$ cat config.mk
export PLATFORM = asap7
export DESIGN_NAME = fwd_hazard_ctrl_flat
export DESIGN_NICKNAME = d
export VERILOG_FILES = /design/src/rtl/fwd_hazard_ctrl_pkg.sv /design/src/rtl/fwd_hazard_ctrl_if.sv /design/src/rtl/fwd_hazard_ctrl_fwd_sel_gen.sv /design/src/rtl/fwd_hazard_ctrl.sv /design/src/flat_wrapper.sv
export SDC_FILE = /design/constraint.sdc
export NUM_CORES = 1
export LEC_CHECK = 0
export BUFFER_PORTS_ARGS = -buffer_cell BUFx3_ASAP7_75t_R
export CORE_UTILIZATION = 42
export CORNER = BC
export CTS_BUF_LIST = BUFx4_ASAP7_75t_R
export CTS_CLUSTER_SIZE = 8
export DETAILED_ROUTE_END_ITERATION = 12
export PLACE_DENSITY = 0.67
export SETUP_SLACK_MARGIN = 30.0
export SLEW_MARGIN = 5
export SYNTH_ARGS = -nofsm -noshare
export SYNTH_HDL_FRONTEND = slang
export SYNTH_SLANG_ARGS = --single-unit
$ cat constraint.sdc
# times in ps, capacitances in fF
create_clock -name clk -period 270 [get_ports clk]
set_clock_uncertainty 10 [all_clocks]
set_input_delay 13.5 -clock clk [delete_from_list [all_inputs] [get_ports clk]]
set_output_delay 13.5 -clock clk [all_outputs]
set_load 0.5 [all_outputs]
$ cat src/rtl/fwd_hazard_ctrl_pkg.sv
// Shared types for the EX-stage forwarding / hazard controller.
// Optional perf counters are enabled with FWD_HAZARD_PERF_EN.
package hazard_pkg;

  localparam int NUM_REGS = 32;
  localparam int REG_AW   = $clog2(NUM_REGS);

  typedef enum logic [1:0] {
    FWD_REG    = 2'b00,
    FWD_EX_MEM = 2'b10,
    FWD_MEM_WB = 2'b01
  } fwd_sel_t;

  typedef struct packed {
    logic              valid;
    logic [REG_AW-1:0] rd;
    logic              reg_write;
    logic              is_load;
  } stage_tag_t;

  typedef enum logic [1:0] {
    RUN,
    LU_BUBBLE,
    BUSY
  } ctrl_state_t;

  typedef struct packed {
    ctrl_state_t state;
    stage_tag_t  idex;
    stage_tag_t  exmem;
    stage_tag_t  memwb;
  } dbg_t;

  localparam stage_tag_t TAG_NONE = '0;

  // x0 is hardwired zero, so a write to it never produces a forwardable value.
  function automatic logic tag_eligible(stage_tag_t t);
    return t.valid && t.reg_write && (t.rd != '0);
  endfunction

endpackage

$ cat src/rtl/fwd_hazard_ctrl_if.sv
// Decode/EX status in, forward selects and stall/flush controls out.
// Perf counter signals exist only when FWD_HAZARD_PERF_EN is defined.
interface fwd_hazard_ctrl_if;
  import hazard_pkg::*;

  // id_valid qualifies every id_* field in the same cycle; there is no ready.
  // Back-pressure is stall_if_id: while high the decode slot is re-presented.
  logic              id_valid;
  logic [REG_AW-1:0] id_rs1;
  logic [REG_AW-1:0] id_rs2;
  logic              id_use_rs1;
  logic              id_use_rs2;
  logic [REG_AW-1:0] id_rd;
  logic              id_reg_write;
  logic              id_mem_read;
  logic              ex_branch_taken;
  logic              ex_busy;

  logic [1:0]        forward_A;
  logic [1:0]        forward_B;
  logic              stall_pc;
  logic              stall_if_id;
  logic              flush_if_id;
  logic              flush_id_ex;
  logic              load_use_stall;
  dbg_t              dbg;

`ifdef FWD_HAZARD_PERF_EN
  logic [31:0]       perf_lu_stalls;
  logic [31:0]       perf_flushes;

  modport master (
    output id_valid, id_rs1, id_rs2, id_use_rs1, id_use_rs2, id_rd,
           id_reg_write, id_mem_read, ex_branch_taken, ex_busy,
    input  forward_A, forward_B, stall_pc, stall_if_id, flush_if_id,
           flush_id_ex, load_use_stall, dbg, perf_lu_stalls, perf_flushes
  );
  modport slave (
    input  id_valid, id_rs1, id_rs2, id_use_rs1, id_use_rs2, id_rd,
           id_reg_write, id_mem_read, ex_branch_taken, ex_busy,
    output forward_A, forward_B, stall_pc, stall_if_id, flush_if_id,
           flush_id_ex, load_use_stall, dbg, perf_lu_stalls, perf_flushes
  );
`else
  modport master (
    output id_valid, id_rs1, id_rs2, id_use_rs1, id_use_rs2, id_rd,
           id_reg_write, id_mem_read, ex_branch_taken, ex_busy,
    input  forward_A, forward_B, stall_pc, stall_if_id, flush_if_id,
           flush_id_ex, load_use_stall, dbg
  );
  modport slave (
    input  id_valid, id_rs1, id_rs2, id_use_rs1, id_use_rs2, id_rd,
           id_reg_write, id_mem_read, ex_branch_taken, ex_busy,
    output forward_A, forward_B, stall_pc, stall_if_id, flush_if_id,
           flush_id_ex, load_use_stall, dbg
  );
`endif

endinterface

$ cat src/rtl/fwd_hazard_ctrl_fwd_sel_gen.sv
// Per-operand forward select: compares one decode source against the two
// newest shadow tags; the newer (ID/EX) tag wins.
module fwd_sel_gen
  import hazard_pkg::*;
(
  input  logic [REG_AW-1:0] rs_i,
  input  logic              use_i,
  input  stage_tag_t        idex_i,
  input  stage_tag_t        exmem_i,
  output fwd_sel_t          sel_o
);

  logic unused_load;
  assign unused_load = idex_i.is_load ^ exmem_i.is_load;

  always_comb begin
    sel_o = FWD_REG;
    if (use_i && tag_eligible(idex_i) && (rs_i == idex_i.rd)) begin
      sel_o = FWD_EX_MEM;
    end else if (use_i && tag_eligible(exmem_i) && (rs_i == exmem_i.rd)) begin
      sel_o = FWD_MEM_WB;
    end
  end

endmodule

$ cat src/rtl/fwd_hazard_ctrl.sv
// Forwarding-select, load-use, branch-flush and busy-freeze control for the
// 5-stage core. Optional perf counters behind FWD_HAZARD_PERF_EN.
module fwd_hazard_ctrl
  import hazard_pkg::*;
(
  input  logic              clk,
  input  logic              reset,
  fwd_hazard_ctrl_if.slave  bus
);

  stage_tag_t  idex_q, idex_d, exmem_q, exmem_d, memwb_q, memwb_d;
  fwd_sel_t    fwd_a_q, fwd_a_d, fwd_b_q, fwd_b_d;
  fwd_sel_t    sel_a, sel_b;
  ctrl_state_t state_q, state_d;
  stage_tag_t  decode_tag;
  logic        busy, branch, lu_hit, lu;

  fwd_sel_gen u_sel_a (
    .rs_i    (bus.id_rs1),
    .use_i   (bus.id_valid && bus.id_use_rs1),
    .idex_i  (idex_q),
    .exmem_i (exmem_q),
    .sel_o   (sel_a)
  );

  fwd_sel_gen u_sel_b (
    .rs_i    (bus.id_rs2),
    .use_i   (bus.id_valid && bus.id_use_rs2),
    .idex_i  (idex_q),
    .exmem_i (exmem_q),
    .sel_o   (sel_b)
  );

  assign busy   = bus.ex_busy;
  assign branch = bus.ex_branch_taken && !busy;
  assign lu_hit = bus.id_valid && idex_q.valid && idex_q.is_load && (idex_q.rd != '0) &&
                  ((bus.id_use_rs1 && (bus.id_rs1 == idex_q.rd)) ||
                   (bus.id_use_rs2 && (bus.id_rs2 == idex_q.rd)));
  // A taken branch kills the dependent instruction, so it overrides load-use.
  assign lu     = lu_hit && !busy && !branch;

  always_comb begin
    decode_tag = TAG_NONE;
    if (bus.id_valid) begin
      decode_tag = '{valid: 1'b1, rd: bus.id_rd,
                     reg_write: bus.id_reg_write, is_load: bus.id_mem_read};
    end
  end

  always_comb begin
    idex_d  = idex_q;
    exmem_d = exmem_q;
    memwb_d = memwb_q;
    fwd_a_d = fwd_a_q;
    fwd_b_d = fwd_b_q;
    if (!busy) begin
      memwb_d = exmem_q;
      exmem_d = idex_q;
      if (branch || lu) begin
        idex_d  = TAG_NONE;
        fwd_a_d = FWD_REG;
        fwd_b_d = FWD_REG;
      end else begin
        idex_d  = decode_tag;
        fwd_a_d = sel_a;
        fwd_b_d = sel_b;
      end
    end
  end

  always_comb begin
    state_d = state_q;
    case (state_q)
      RUN:       if (lu) state_d = LU_BUBBLE;
      LU_BUBBLE: state_d = RUN;
      BUSY:      state_d = RUN;
      default:   state_d = RUN;
    endcase
    if (busy) state_d = BUSY;
  end

  always_ff @(posedge clk or posedge reset) begin
    if (reset) begin
      idex_q  <= TAG_NONE;
      exmem_q <= TAG_NONE;
      memwb_q <= TAG_NONE;
      fwd_a_q <= FWD_REG;
      fwd_b_q <= FWD_REG;
      state_q <= RUN;
    end else begin
      idex_q  <= idex_d;
      exmem_q <= exmem_d;
      memwb_q <= memwb_d;
      fwd_a_q <= fwd_a_d;
      fwd_b_q <= fwd_b_d;
      state_q <= state_d;
    end
  end

  // Controls are combinational, so gate them with reset to drop them at once.
  assign bus.forward_A      = fwd_a_q;
  assign bus.forward_B      = fwd_b_q;
  assign bus.stall_pc       = !reset && (busy || lu);
  assign bus.stall_if_id    = !reset && (busy || lu);
  assign bus.flush_if_id    = !reset && branch;
  assign bus.flush_id_ex    = !reset && (branch || lu);
  assign bus.load_use_stall = !reset && lu;
  assign bus.dbg            = '{state: state_q, idex: idex_q, exmem: exmem_q, memwb: memwb_q};

`ifdef FWD_HAZARD_PERF_EN
  logic [31:0] lu_cnt_q, lu_cnt_d, flush_cnt_q, flush_cnt_d;

  always_comb begin
    lu_cnt_d    = lu_cnt_q;
    flush_cnt_d = flush_cnt_q;
    if (lu)     lu_cnt_d    = lu_cnt_q + 32'd1;
    if (branch) flush_cnt_d = flush_cnt_q + 32'd1;
  end

  always_ff @(posedge clk or posedge reset) begin
    if (reset) begin
      lu_cnt_q    <= '0;
      flush_cnt_q <= '0;
    end else begin
      lu_cnt_q    <= lu_cnt_d;
      flush_cnt_q <= flush_cnt_d;
    end
  end

  assign bus.perf_lu_stalls = lu_cnt_q;
  assign bus.perf_flushes   = flush_cnt_q;
`else
`endif

endmodule
$ cat src/flat_wrapper.sv
// flat-port wrapper written by rule: the top's interface ports become plain ports
module fwd_hazard_ctrl_flat import hazard_pkg::*;
  (clk, reset, bus_id_valid, bus_id_rs1, bus_id_rs2, bus_id_use_rs1, bus_id_use_rs2, bus_id_rd, bus_id_reg_write, bus_id_mem_read, bus_ex_branch_taken, bus_ex_busy, bus_forward_A, bus_forward_B, bus_stall_pc, bus_stall_if_id, bus_flush_if_id, bus_flush_id_ex, bus_load_use_stall, bus_dbg);
  fwd_hazard_ctrl_if bus_i ();
  input  logic clk;
  input  logic reset;
  input wire logic [$bits(bus_i.id_valid)-1:0] bus_id_valid;
  input wire logic [$bits(bus_i.id_rs1)-1:0] bus_id_rs1;
  input wire logic [$bits(bus_i.id_rs2)-1:0] bus_id_rs2;
  input wire logic [$bits(bus_i.id_use_rs1)-1:0] bus_id_use_rs1;
  input wire logic [$bits(bus_i.id_use_rs2)-1:0] bus_id_use_rs2;
  input wire logic [$bits(bus_i.id_rd)-1:0] bus_id_rd;
  input wire logic [$bits(bus_i.id_reg_write)-1:0] bus_id_reg_write;
  input wire logic [$bits(bus_i.id_mem_read)-1:0] bus_id_mem_read;
  input wire logic [$bits(bus_i.ex_branch_taken)-1:0] bus_ex_branch_taken;
  input wire logic [$bits(bus_i.ex_busy)-1:0] bus_ex_busy;
  output wire logic [$bits(bus_i.forward_A)-1:0] bus_forward_A;
  output wire logic [$bits(bus_i.forward_B)-1:0] bus_forward_B;
  output wire logic [$bits(bus_i.stall_pc)-1:0] bus_stall_pc;
  output wire logic [$bits(bus_i.stall_if_id)-1:0] bus_stall_if_id;
  output wire logic [$bits(bus_i.flush_if_id)-1:0] bus_flush_if_id;
  output wire logic [$bits(bus_i.flush_id_ex)-1:0] bus_flush_id_ex;
  output wire logic [$bits(bus_i.load_use_stall)-1:0] bus_load_use_stall;
  output wire logic [$bits(bus_i.dbg)-1:0] bus_dbg;
  assign bus_i.id_valid = bus_id_valid;
  assign bus_i.id_rs1 = bus_id_rs1;
  assign bus_i.id_rs2 = bus_id_rs2;
  assign bus_i.id_use_rs1 = bus_id_use_rs1;
  assign bus_i.id_use_rs2 = bus_id_use_rs2;
  assign bus_i.id_rd = bus_id_rd;
  assign bus_i.id_reg_write = bus_id_reg_write;
  assign bus_i.id_mem_read = bus_id_mem_read;
  assign bus_i.ex_branch_taken = bus_ex_branch_taken;
  assign bus_i.ex_busy = bus_ex_busy;
  assign bus_forward_A = bus_i.forward_A;
  assign bus_forward_B = bus_i.forward_B;
  assign bus_stall_pc = bus_i.stall_pc;
  assign bus_stall_if_id = bus_i.stall_if_id;
  assign bus_flush_if_id = bus_i.flush_if_id;
  assign bus_flush_id_ex = bus_i.flush_id_ex;
  assign bus_load_use_stall = bus_i.load_use_stall;
  assign bus_dbg = bus_i.dbg;
  fwd_hazard_ctrl u_core (.clk(clk), .reset(reset), .bus(bus_i));
endmodule
$ cat asap7_excerpts/config.mk
# Some lines of asap7/config.mk
# The design's config.mk overrides what is set with ?=.
export DONT_USE_CELLS          = *x1p*_ASAP7* *xp*_ASAP7*
export DONT_USE_CELLS          += SDF* ICG*
export PLACE_DENSITY ?= 0.60
export MIN_ROUTING_LAYER       ?= M2
export MIN_CLK_ROUTING_LAYER   ?= M4
export MAX_ROUTING_LAYER       ?= M7
$ cat asap7_excerpts/tech.lef
# Some lines of asap7/lef/asap7_tech_1x_201209.lef
LAYER M1
  TYPE ROUTING ;
  DIRECTION VERTICAL ;
  PITCH 0.036 ;
  WIDTH 0.018 ;
END M1
LAYER M2
  TYPE ROUTING ;
  DIRECTION HORIZONTAL ;
  WIDTH 0.018 ;
  PITCH 0.045 0.036 ;
END M2
LAYER M3
  TYPE ROUTING ;
  DIRECTION VERTICAL ;
  PITCH 0.036 ;
  WIDTH 0.018 ;
END M3
LAYER M4
  TYPE ROUTING ;
  DIRECTION HORIZONTAL ;
  PITCH 0.048 ;
  WIDTH 0.024 ;
END M4
LAYER M5
  TYPE ROUTING ;
  DIRECTION VERTICAL ;
  PITCH 0.048 ;
  WIDTH 0.024 ;
END M5
LAYER M6
  TYPE ROUTING ;
  DIRECTION HORIZONTAL ;
  PITCH 0.064 ;
  WIDTH 0.032 ;
END M6
LAYER M7
  TYPE ROUTING ;
  DIRECTION VERTICAL ;
  PITCH 0.064 ;
  WIDTH 0.032 ;
  TYPE ROUTING ;
  DIRECTION VERTICAL ;
END M7
# Some lines of asap7/lef/asap7sc7p5t_28_R_1x_220121a.lef
SITE asap7sc7p5t
  CLASS CORE ;
  SIZE 0.054 BY 0.270 ;
END asap7sc7p5t
$ cat asap7_excerpts/setRC.tcl
# Some lines of asap7/setRC.tcl
# Resistance in kohm and capacitance in fF, per um of wire. Final timing uses extracted values instead.
set_layer_rc -layer M2 -resistance 4.62311E-02 -capacitance 1.84542E-01
set_layer_rc -layer M3 -resistance 3.63251E-02 -capacitance 1.53955E-01
set_layer_rc -layer M4 -resistance 2.03083E-02 -capacitance 1.89434E-01
set_layer_rc -layer M5 -resistance 1.93005E-02 -capacitance 1.71593E-01
set_layer_rc -layer M6 -resistance 1.18619E-02 -capacitance 1.76146E-01
set_layer_rc -layer M7 -resistance 1.25311E-02 -capacitance 1.47030E-01
set_wire_rc -signal -resistance 3.23151E-02 -capacitance 1.73323E-01
set_wire_rc -clock -resistance 5.13971E-02 -capacitance 1.44549E-01
$ cat asap7_excerpts/cells.lib
/* An excerpt, not the whole library; the values are those that the flow read. Cells: for some kinds
   of gate, the type with the most instances after synthesis. It also covers part of the worst setup
   path after layout. Some of that path's arcs have their delay table, in full. All files have the
   units and conditions of the first. Other cells, attributes and tables are omitted. */
/* asap7/lib/NLDM/asap7sc7p5t_AO_RVT_FF_nldm_211120.lib.gz */
library (asap7sc7p5t_AO_RVT_FF_nldm_211120) {
  delay_model : table_lookup;
  capacitive_load_unit (1,ff);
  leakage_power_unit : "1pW";
  time_unit : "1ps";
  voltage_unit : "1V";
  nom_temperature : 0;
  nom_voltage : 0.77;
  operating_conditions (PVT_0P77V_0C) {
    process : 1;
    temperature : 0;
    voltage : 0.77;
  }
  lu_table_template (delay_template_7x7_x1) {
    variable_1 : input_net_transition;
    variable_2 : total_output_net_capacitance;
  }
  cell (AO21x2_ASAP7_75t_R) {
    area : 0.10206;
    pin (Y) {
      direction : output;
      function : "(A1 * A2) + (B)";
      max_capacitance : 92.16;
      timing () {
        related_pin : "A1";
        timing_sense : positive_unate;
        timing_type : combinational;
        cell_fall (delay_template_7x7_x1) {
          index_1 ("5, 10, 20, 40, 80, 160, 320");
          index_2 ("1.44, 2.88, 5.76, 11.52, 23.04, 46.08, 92.16");
          values ( \
            "17.4642, 19.9547, 24.0612, 31.2954, 44.8881, 71.6422, 124.978", \
            "18.8676, 21.3542, 25.482, 32.7247, 46.3245, 73.0782, 126.416", \
            "22.0523, 24.496, 28.6071, 35.6786, 49.2784, 76.0168, 129.349", \
            "27.2385, 29.7824, 33.9619, 41.2392, 54.9537, 81.4505, 134.983", \
            "34.4954, 37.1322, 41.4537, 48.817, 62.4868, 89.2844, 142.636", \
            "44.6912, 47.6139, 52.1209, 59.649, 73.3879, 100.202, 153.628", \
            "60.3212, 63.6325, 68.6304, 76.3654, 90.4122, 117.071, 170.518" \
          );
        }
      }
    }
    pin (A1) {
      direction : input;
      capacitance : 0.619635;
    }
    pin (A2) {
      direction : input;
      capacitance : 0.635558;
    }
    pin (B) {
      direction : input;
      capacitance : 0.635811;
    }
  }
}
/* asap7/lib/NLDM/asap7sc7p5t_INVBUF_RVT_FF_nldm_220122.lib.gz */
library (asap7sc7p5t_INVBUF_RVT_FF_nldm_211120) {
  cell (INVx1_ASAP7_75t_R) {
    area : 0.04374;
    leakage_power () {
      value : 32.6162;
    }
    pin (Y) {
      direction : output;
      function : "!A";
      max_capacitance : 46.08;
    }
    pin (A) {
      direction : input;
      capacitance : 0.683716;
    }
  }
}
/* asap7/lib/NLDM/asap7sc7p5t_OA_RVT_FF_nldm_211120.lib.gz */
library (asap7sc7p5t_OA_RVT_FF_nldm_211120) {
  cell (OA21x2_ASAP7_75t_R) {
    area : 0.10206;
    leakage_power () {
      value : 118.393;
    }
    pin (Y) {
      direction : output;
      function : "(A1 * B) + (A2 * B)";
      max_capacitance : 92.16;
    }
    pin (A1) {
      direction : input;
      capacitance : 0.618357;
    }
    pin (A2) {
      direction : input;
      capacitance : 0.64849;
    }
    pin (B) {
      direction : input;
      capacitance : 0.636321;
    }
  }
}
/* asap7/lib/NLDM/asap7sc7p5t_SIMPLE_RVT_FF_nldm_211120.lib.gz */
library (asap7sc7p5t_SIMPLE_RVT_FF_nldm_250407) {
  lu_table_template (delay_template_7x7) {
    variable_1 : input_net_transition;
    variable_2 : total_output_net_capacitance;
  }
  cell (NAND2x1_ASAP7_75t_R) {
    area : 0.08748;
    cell_leakage_power : 73.0228;
    leakage_power () {
      value : 73.0228;
    }
    pin (Y) {
      direction : output;
      function : "(!A) + (!B)";
      max_capacitance : 46.08;
    }
    pin (A) {
      direction : input;
      capacitance : 1.07898;
    }
    pin (B) {
      direction : input;
      capacitance : 1.08055;
    }
  }
  cell (OR5x1_ASAP7_75t_R) {
    area : 0.11664;
    pin (Y) {
      direction : output;
      function : "(A) + (B) + (C) + (D) + (E)";
      max_capacitance : 46.08;
      timing () {
        related_pin : "E";
        timing_sense : positive_unate;
        timing_type : combinational;
        cell_fall (delay_template_7x7) {
          index_1 ("5, 10, 20, 40, 80, 160, 320");
          index_2 ("0.72, 1.44, 2.88, 5.76, 11.52, 23.04, 46.08");
          values ( \
            "31.5083, 34.6834, 39.835, 48.3359, 63.0679, 90.3514, 143.77", \
            "32.3439, 35.5111, 40.6736, 49.1681, 63.9006, 91.1815, 144.6", \
            "33.7983, 36.968, 42.1233, 50.6051, 65.3382, 92.6386, 146.06", \
            "36.176, 39.3605, 44.5211, 53.0345, 67.7755, 95.0875, 148.482", \
            "39.1863, 42.4702, 47.7857, 56.4203, 71.3412, 98.781, 152.188", \
            "43.464, 46.8916, 52.3713, 61.2829, 76.4368, 104.05, 157.606", \
            "50.9656, 54.6716, 60.5459, 69.905, 85.5438, 113.487, 167.243" \
          );
        }
      }
    }
    pin (A) {
      direction : input;
      capacitance : 0.56734;
    }
    pin (B) {
      direction : input;
      capacitance : 0.522478;
    }
    pin (C) {
      direction : input;
      capacitance : 0.520474;
    }
    pin (D) {
      direction : input;
      capacitance : 0.52088;
    }
    pin (E) {
      direction : input;
      capacitance : 0.561649;
    }
  }
  cell (XOR2x2_ASAP7_75t_R) {
    area : 0.16038;
    cell_leakage_power : 157.72;
    leakage_power () {
      value : 157.72;
    }
    pin (Y) {
      direction : output;
      function : "(A * !B) + (!A * B)";
      max_capacitance : 92.16;
    }
    pin (A) {
      direction : input;
      capacitance : 0.995826;
    }
    pin (B) {
      direction : input;
      capacitance : 1.08174;
    }
  }
}
/* asap7/lib/NLDM/asap7sc7p5t_SEQ_RVT_FF_nldm_220123.lib */
library (asap7sc7p5t_SEQ_RVT_FF_nldm_220123) {
  cell (DFFASRHQNx1_ASAP7_75t_R) {
    area : 0.37908;
    leakage_power () {
      value : 190.671;
    }
    pin (QN) {
      direction : output;
      function : "IQN";
      max_capacitance : 46.08;
    }
    pin (CLK) {
      direction : input;
      capacitance : 0.503152;
    }
    pin (D) {
      direction : input;
      capacitance : 0.623429;
    }
    pin (RESETN) {
      direction : input;
      capacitance : 0.802909;
    }
    pin (SETN) {
      direction : input;
      capacitance : 1.16446;
    }
    ff (IQN,IQNN) {
      clear : "!SETN";
      clocked_on : "CLK";
      next_state : "!D";
      preset : "!RESETN";
    }
  }
}
# Cells and area after synthesis, for the excerpt's cell types
[synth_cell_usage]
columns = ["cell_type", "n", "area_um2"]
rows = [
  ["INVx1", 34, 1.487],
  ["DFFASRHQNx1", 30, 11.372],
  ["NAND2x1", 19, 1.662],
  ["OA21x2", 18, 1.837],
  ["XOR2x2", 10, 1.604],
  ["OR5x1", 3, 0.350],
  ["AO21x2", 1, 0.102],
  ["types not in the excerpt (15)", 59, 6.459],
  ["total", 174, 24.873],
]

# Cell delays on the worst setup path of the routed design
# Loads are pin plus wire capacitance. Wire resistance can move a delay away from a plain table lookup.
[layout_launch]
path_kind = "register to output"
launch_clock_arrival_ps = 39.8
[layout_arcs]
columns = ["cell_type", "arc", "edge_in_out", "wire_delay_in_ps", "input_transition_ps", "load_fF", "cell_delay_ps", "out_arrival_ps"]
rows = [
  ["DFFASRHQNx1", "CLK to QN", "rise to rise", 0.0, 14.5, 3.45, 50.7, 90.5],
  ["XNOR2x2", "A to Y", "rise to fall", 0.7, 31.5, 0.70, 28.8, 119.9],
  ["OR5x1", "E to Y", "fall to fall", 0.1, 7.0, 1.67, 35.7, 155.7],
  ["AO21x2", "A1 to Y", "fall to fall", 0.2, 16.8, 4.90, 26.0, 181.9],
  ["AOI21x1", "A2 to Y", "fall to rise", 0.9, 17.9, 1.51, 12.5, 195.3],
  ["BUFx3", "A to Y", "rise to rise", 0.1, 20.4, 0.77, 15.1, 210.5],
]
[layout_capture]
arrival_time_ps = 210.5
required_ps = 246.5
slack_ps = 36.0

==> reports/qor.yml <==
synthSimpleGateAreaFrac_pct: 17.5
leakage_uw: 0.0190
critPathMaxFanout: 4
final_core_util_pct: 60.6
drt-pass1-iter-count: 4
fin_crit_sh_pct: 86.7
worstPathArrival_ps: 211
clock_sinks: 30
r2r_cells: 6
final.fill_count: 334
max_stage_delay_ps: 51
finalPower_uw: 381
wl_m3_microns: 260
die_w_microns: 9.70
grt_max_degree: 32
relSlewSlack_pct: 76.5
min_period_ps: 234
insertion_delay_ps: 40
synthAdderAreaFrac_pct: 0
clock_path_buffers: 2
vias_per_cell: 5.64
synth_cell_types: 22
setup_violations: 0
synth_xor_area_share_pct: 13.0
synth_compound_area_share_pct: 14.7
drcViolationCount: 0
final_nets: 314
fin_tns_setup_ps: 0
die_area_sq_um: 94.0
critical-path-top-delay-family: "flip-flops"
drtIter0Drc: 30
place.gp.congestion: 0.562
num_vias: 1952
crit_type: "reg -> out"
cts.reportedPaths.clkPinSlew_ps: 15
ys_warn_count: 1
grt_overflow: 0
wl_m4_microns: 58
hp-class: "in -> async"
dp_hpwl_microns: 409
wire_per_inst_microns: 1.58
n_antenna_cell: 0
ctsRootBufferMaster: "BUFx4"
dp_slack_ps: 56.8
fmax_mhz: 4270
crit_buf_inv: 1
synth_area_sq_um: 24.9
cts_max_level: 2
slew_violations: 0
synth.largest_area_cell: "DFFASRHQNx1"
rsz0062_at_grt: "false"
cts_buffers: 5
ir_drop_mv: 2.62
cts_tree: "built"
synth_comb_area_leader: "simple AND/OR/NAND/NOR gates"
path_cells: "XNOR2x2 -> OR5x1 -> AO21x2 -> AOI21x1 -> BUFx3"
synth_top_area_share_pct: 45.7
worst_slew_pin_slew_ps: 75.2
area_delta_synth_final_pct: 41.2
wl_m2_microns: 204
crit_cells: 5
syn_area_per_cell_sq_um: 0.143
synth_area_leaders: "DFFASRHQNx1 (46%), OA21x2 (7.4%), NAND2x1 (6.7%)"
status: "complete, but fails checks"
endpoint_kind: "primary output"
fin_ws_ps: 36.0
ant_nets: 0
rows: 28
port-buffer-count: 58
cp_slowest_cell: "DFFASRHQNx1"
holdWs_ps: -0.100
io_pins: 59
synth_cells: 174
seq_area_frac_synth_pct: 45.7
worstPathRequired_ps: 247
wirelength_microns: 546
die_y_microns: 9.70
grt_pass1_wl_microns: 888
worst_setup_path_start_kind: "register"
synth_seq_cells: 30
start_util_pct: 42.9
drv_cap: 0
grt_pass1_vias: 1894
hold_violations: 1
fp.coreArea_sq_um: 58.0
power.density_nw_per_um2: 10800
drive_gt1_share_pct: 49.0
violations: "hold timing"
groute.usage.overall_pct: 7.23
[final cells by class]
class	instances	area, sq um	area share [%]
Clock buffer	5	0.510	1.45
Tie cell	30	1.31	3.74
Clock inverter	2	0.131	0.374
Sequential cell	30	11.4	32.4
Tap cell	56	1.63	4.65
Timing Repair Buffer	89	7.44	21.2
Inverter	34	1.49	4.23
Multi-Input combinational cell	100	11.2	32.0
[placed cells by master, fill, tap and decap left out]
| cell | instances |
|---|---|
| AND2x2 | 6 |
| OA21x2 | 18 |
| NOR2x1 | 5 |
| BUFx3 | 65 |
| XNOR2x2 | 8 |
| BUFx2 | 24 |
| AND3x1 | 4 |
| AOI21x1 | 2 |
| INVx3 | 1 |
| XOR2x1 | 2 |
| AO32x1 | 9 |
| XOR2x2 | 10 |
| DFFASRHQNx1 | 30 |
| OR4x1 | 2 |
| AO21x2 | 1 |
| AO22x2 | 3 |
| OR3x1 | 2 |
| INVx2 | 1 |
| INVx1 | 34 |
| NAND2x1 | 19 |
| TIEHIx1 | 30 |
| OR5x1 | 3 |
| BUFx4 | 5 |
| AND5x1 | 2 |
| AND4x1 | 4 |
[sequential cells by signal, indices dropped and copies added (netlist names)]
name / flops
u_core.bus.dbg: 24
u_core.state_q: 2
u_core.bus.forward_B: 2
u_core.bus.forward_A: 2
[cells by family (layout without fill, tap and decap cells)]
logic type | Yosys count | in the layout
other | 1 | 30
buffers and inverters | 43 | 130
and+or+nand+nor | 47 | 47
DFF | 30 | 30
xor gates and xnor gates | 20 | 20
AOI/OAI and AO/OA | 33 | 33
[layer usage]
| metal | up-vias | global-route usage, % | part of all wire (%) |
|---|---|---|---|
| M7 | - | 0 | 0 |
| M6 | 0 | 0 | 0 |
| M5 | 0 | 2.55 | 4.2 |
| M4 | 30 | 3.63 | 11 |
| M3 | 117 | 13.8 | 48 |
| M2 | 1041 | 15.5 | 37 |
| M1 | 764 | - | - |
[Yosys cell counts]
cell	instances
AOI21x1	2
XNOR2x2	8
AND3x1	4
DFFASRHQNx1	30
NOR2x1	5
AND4x1	4
XOR2x1	2
OR4x1	2
INVx1	34
AO22x2	3
XOR2x2	10
OR3x1	2
OA21x2	18
AO21x2	1
AO32x1	9
NAND2x1	19
AND2x2	6
BUFx2	8
BUFx6f	1
AND5x1	2
OR5x1	3
TIEHIx1	1
[worst min-delay path, delay by kind of cell]
kind     cells  cell delay, ps
buf+inv      4              61
[repair_timing]
| item | in CTS | in global routing |
|---|---|---|
| setup buffers | 4 | 1 |
| setup endpoints to repair | 4 | 3 |
| gates resized for setup | 0 | 0 |
| endpoints found under the hold margin | 50 | 0 |
| pin swaps | 3 | 2 |
| hold buffers | 24 | 0 |
[power by group]
part	leakage, uW	internal (uW)	switching (uW)
clock	0.000462	47.4	58.6
sequential	0.00336	138	13.8
combinational	0.0152	75.0	47.6
total	0.0190	261	120
[path summary, 6_finish.rpt]
| path | endpoint | start | slack (ps) |
|---|---|---|---|
| setup / recovery | bus_stall_if_id | u_core.bus.dbg[22] | 36 |
| hold / removal | u_core.state_q[1] | reset | -0.1 |
| setup reg to reg | u_core.bus.dbg[19] | u_core.bus.dbg[22] | 52 |
| hold reg to reg | u_core.bus.dbg[4] | u_core.bus.dbg[4] | 37 |
| max in group asynchronous | u_core.bus.dbg[13] | reset | 225 |
| min in group clk | u_core.bus.forward_B[0] | bus_id_use_rs2 | 0.8 |
[stage by stage]
stage          cells  instance area (sq um)
2_1_floorplan    203                   26.1
3_3_place_gp     310                   32.3
3_5_place_dp     310                   32.3
4_1_cts          345                   35.0
5_1_grt          346                   35.1
6_report         346                   35.1
(Power assumes the default switching activity.)
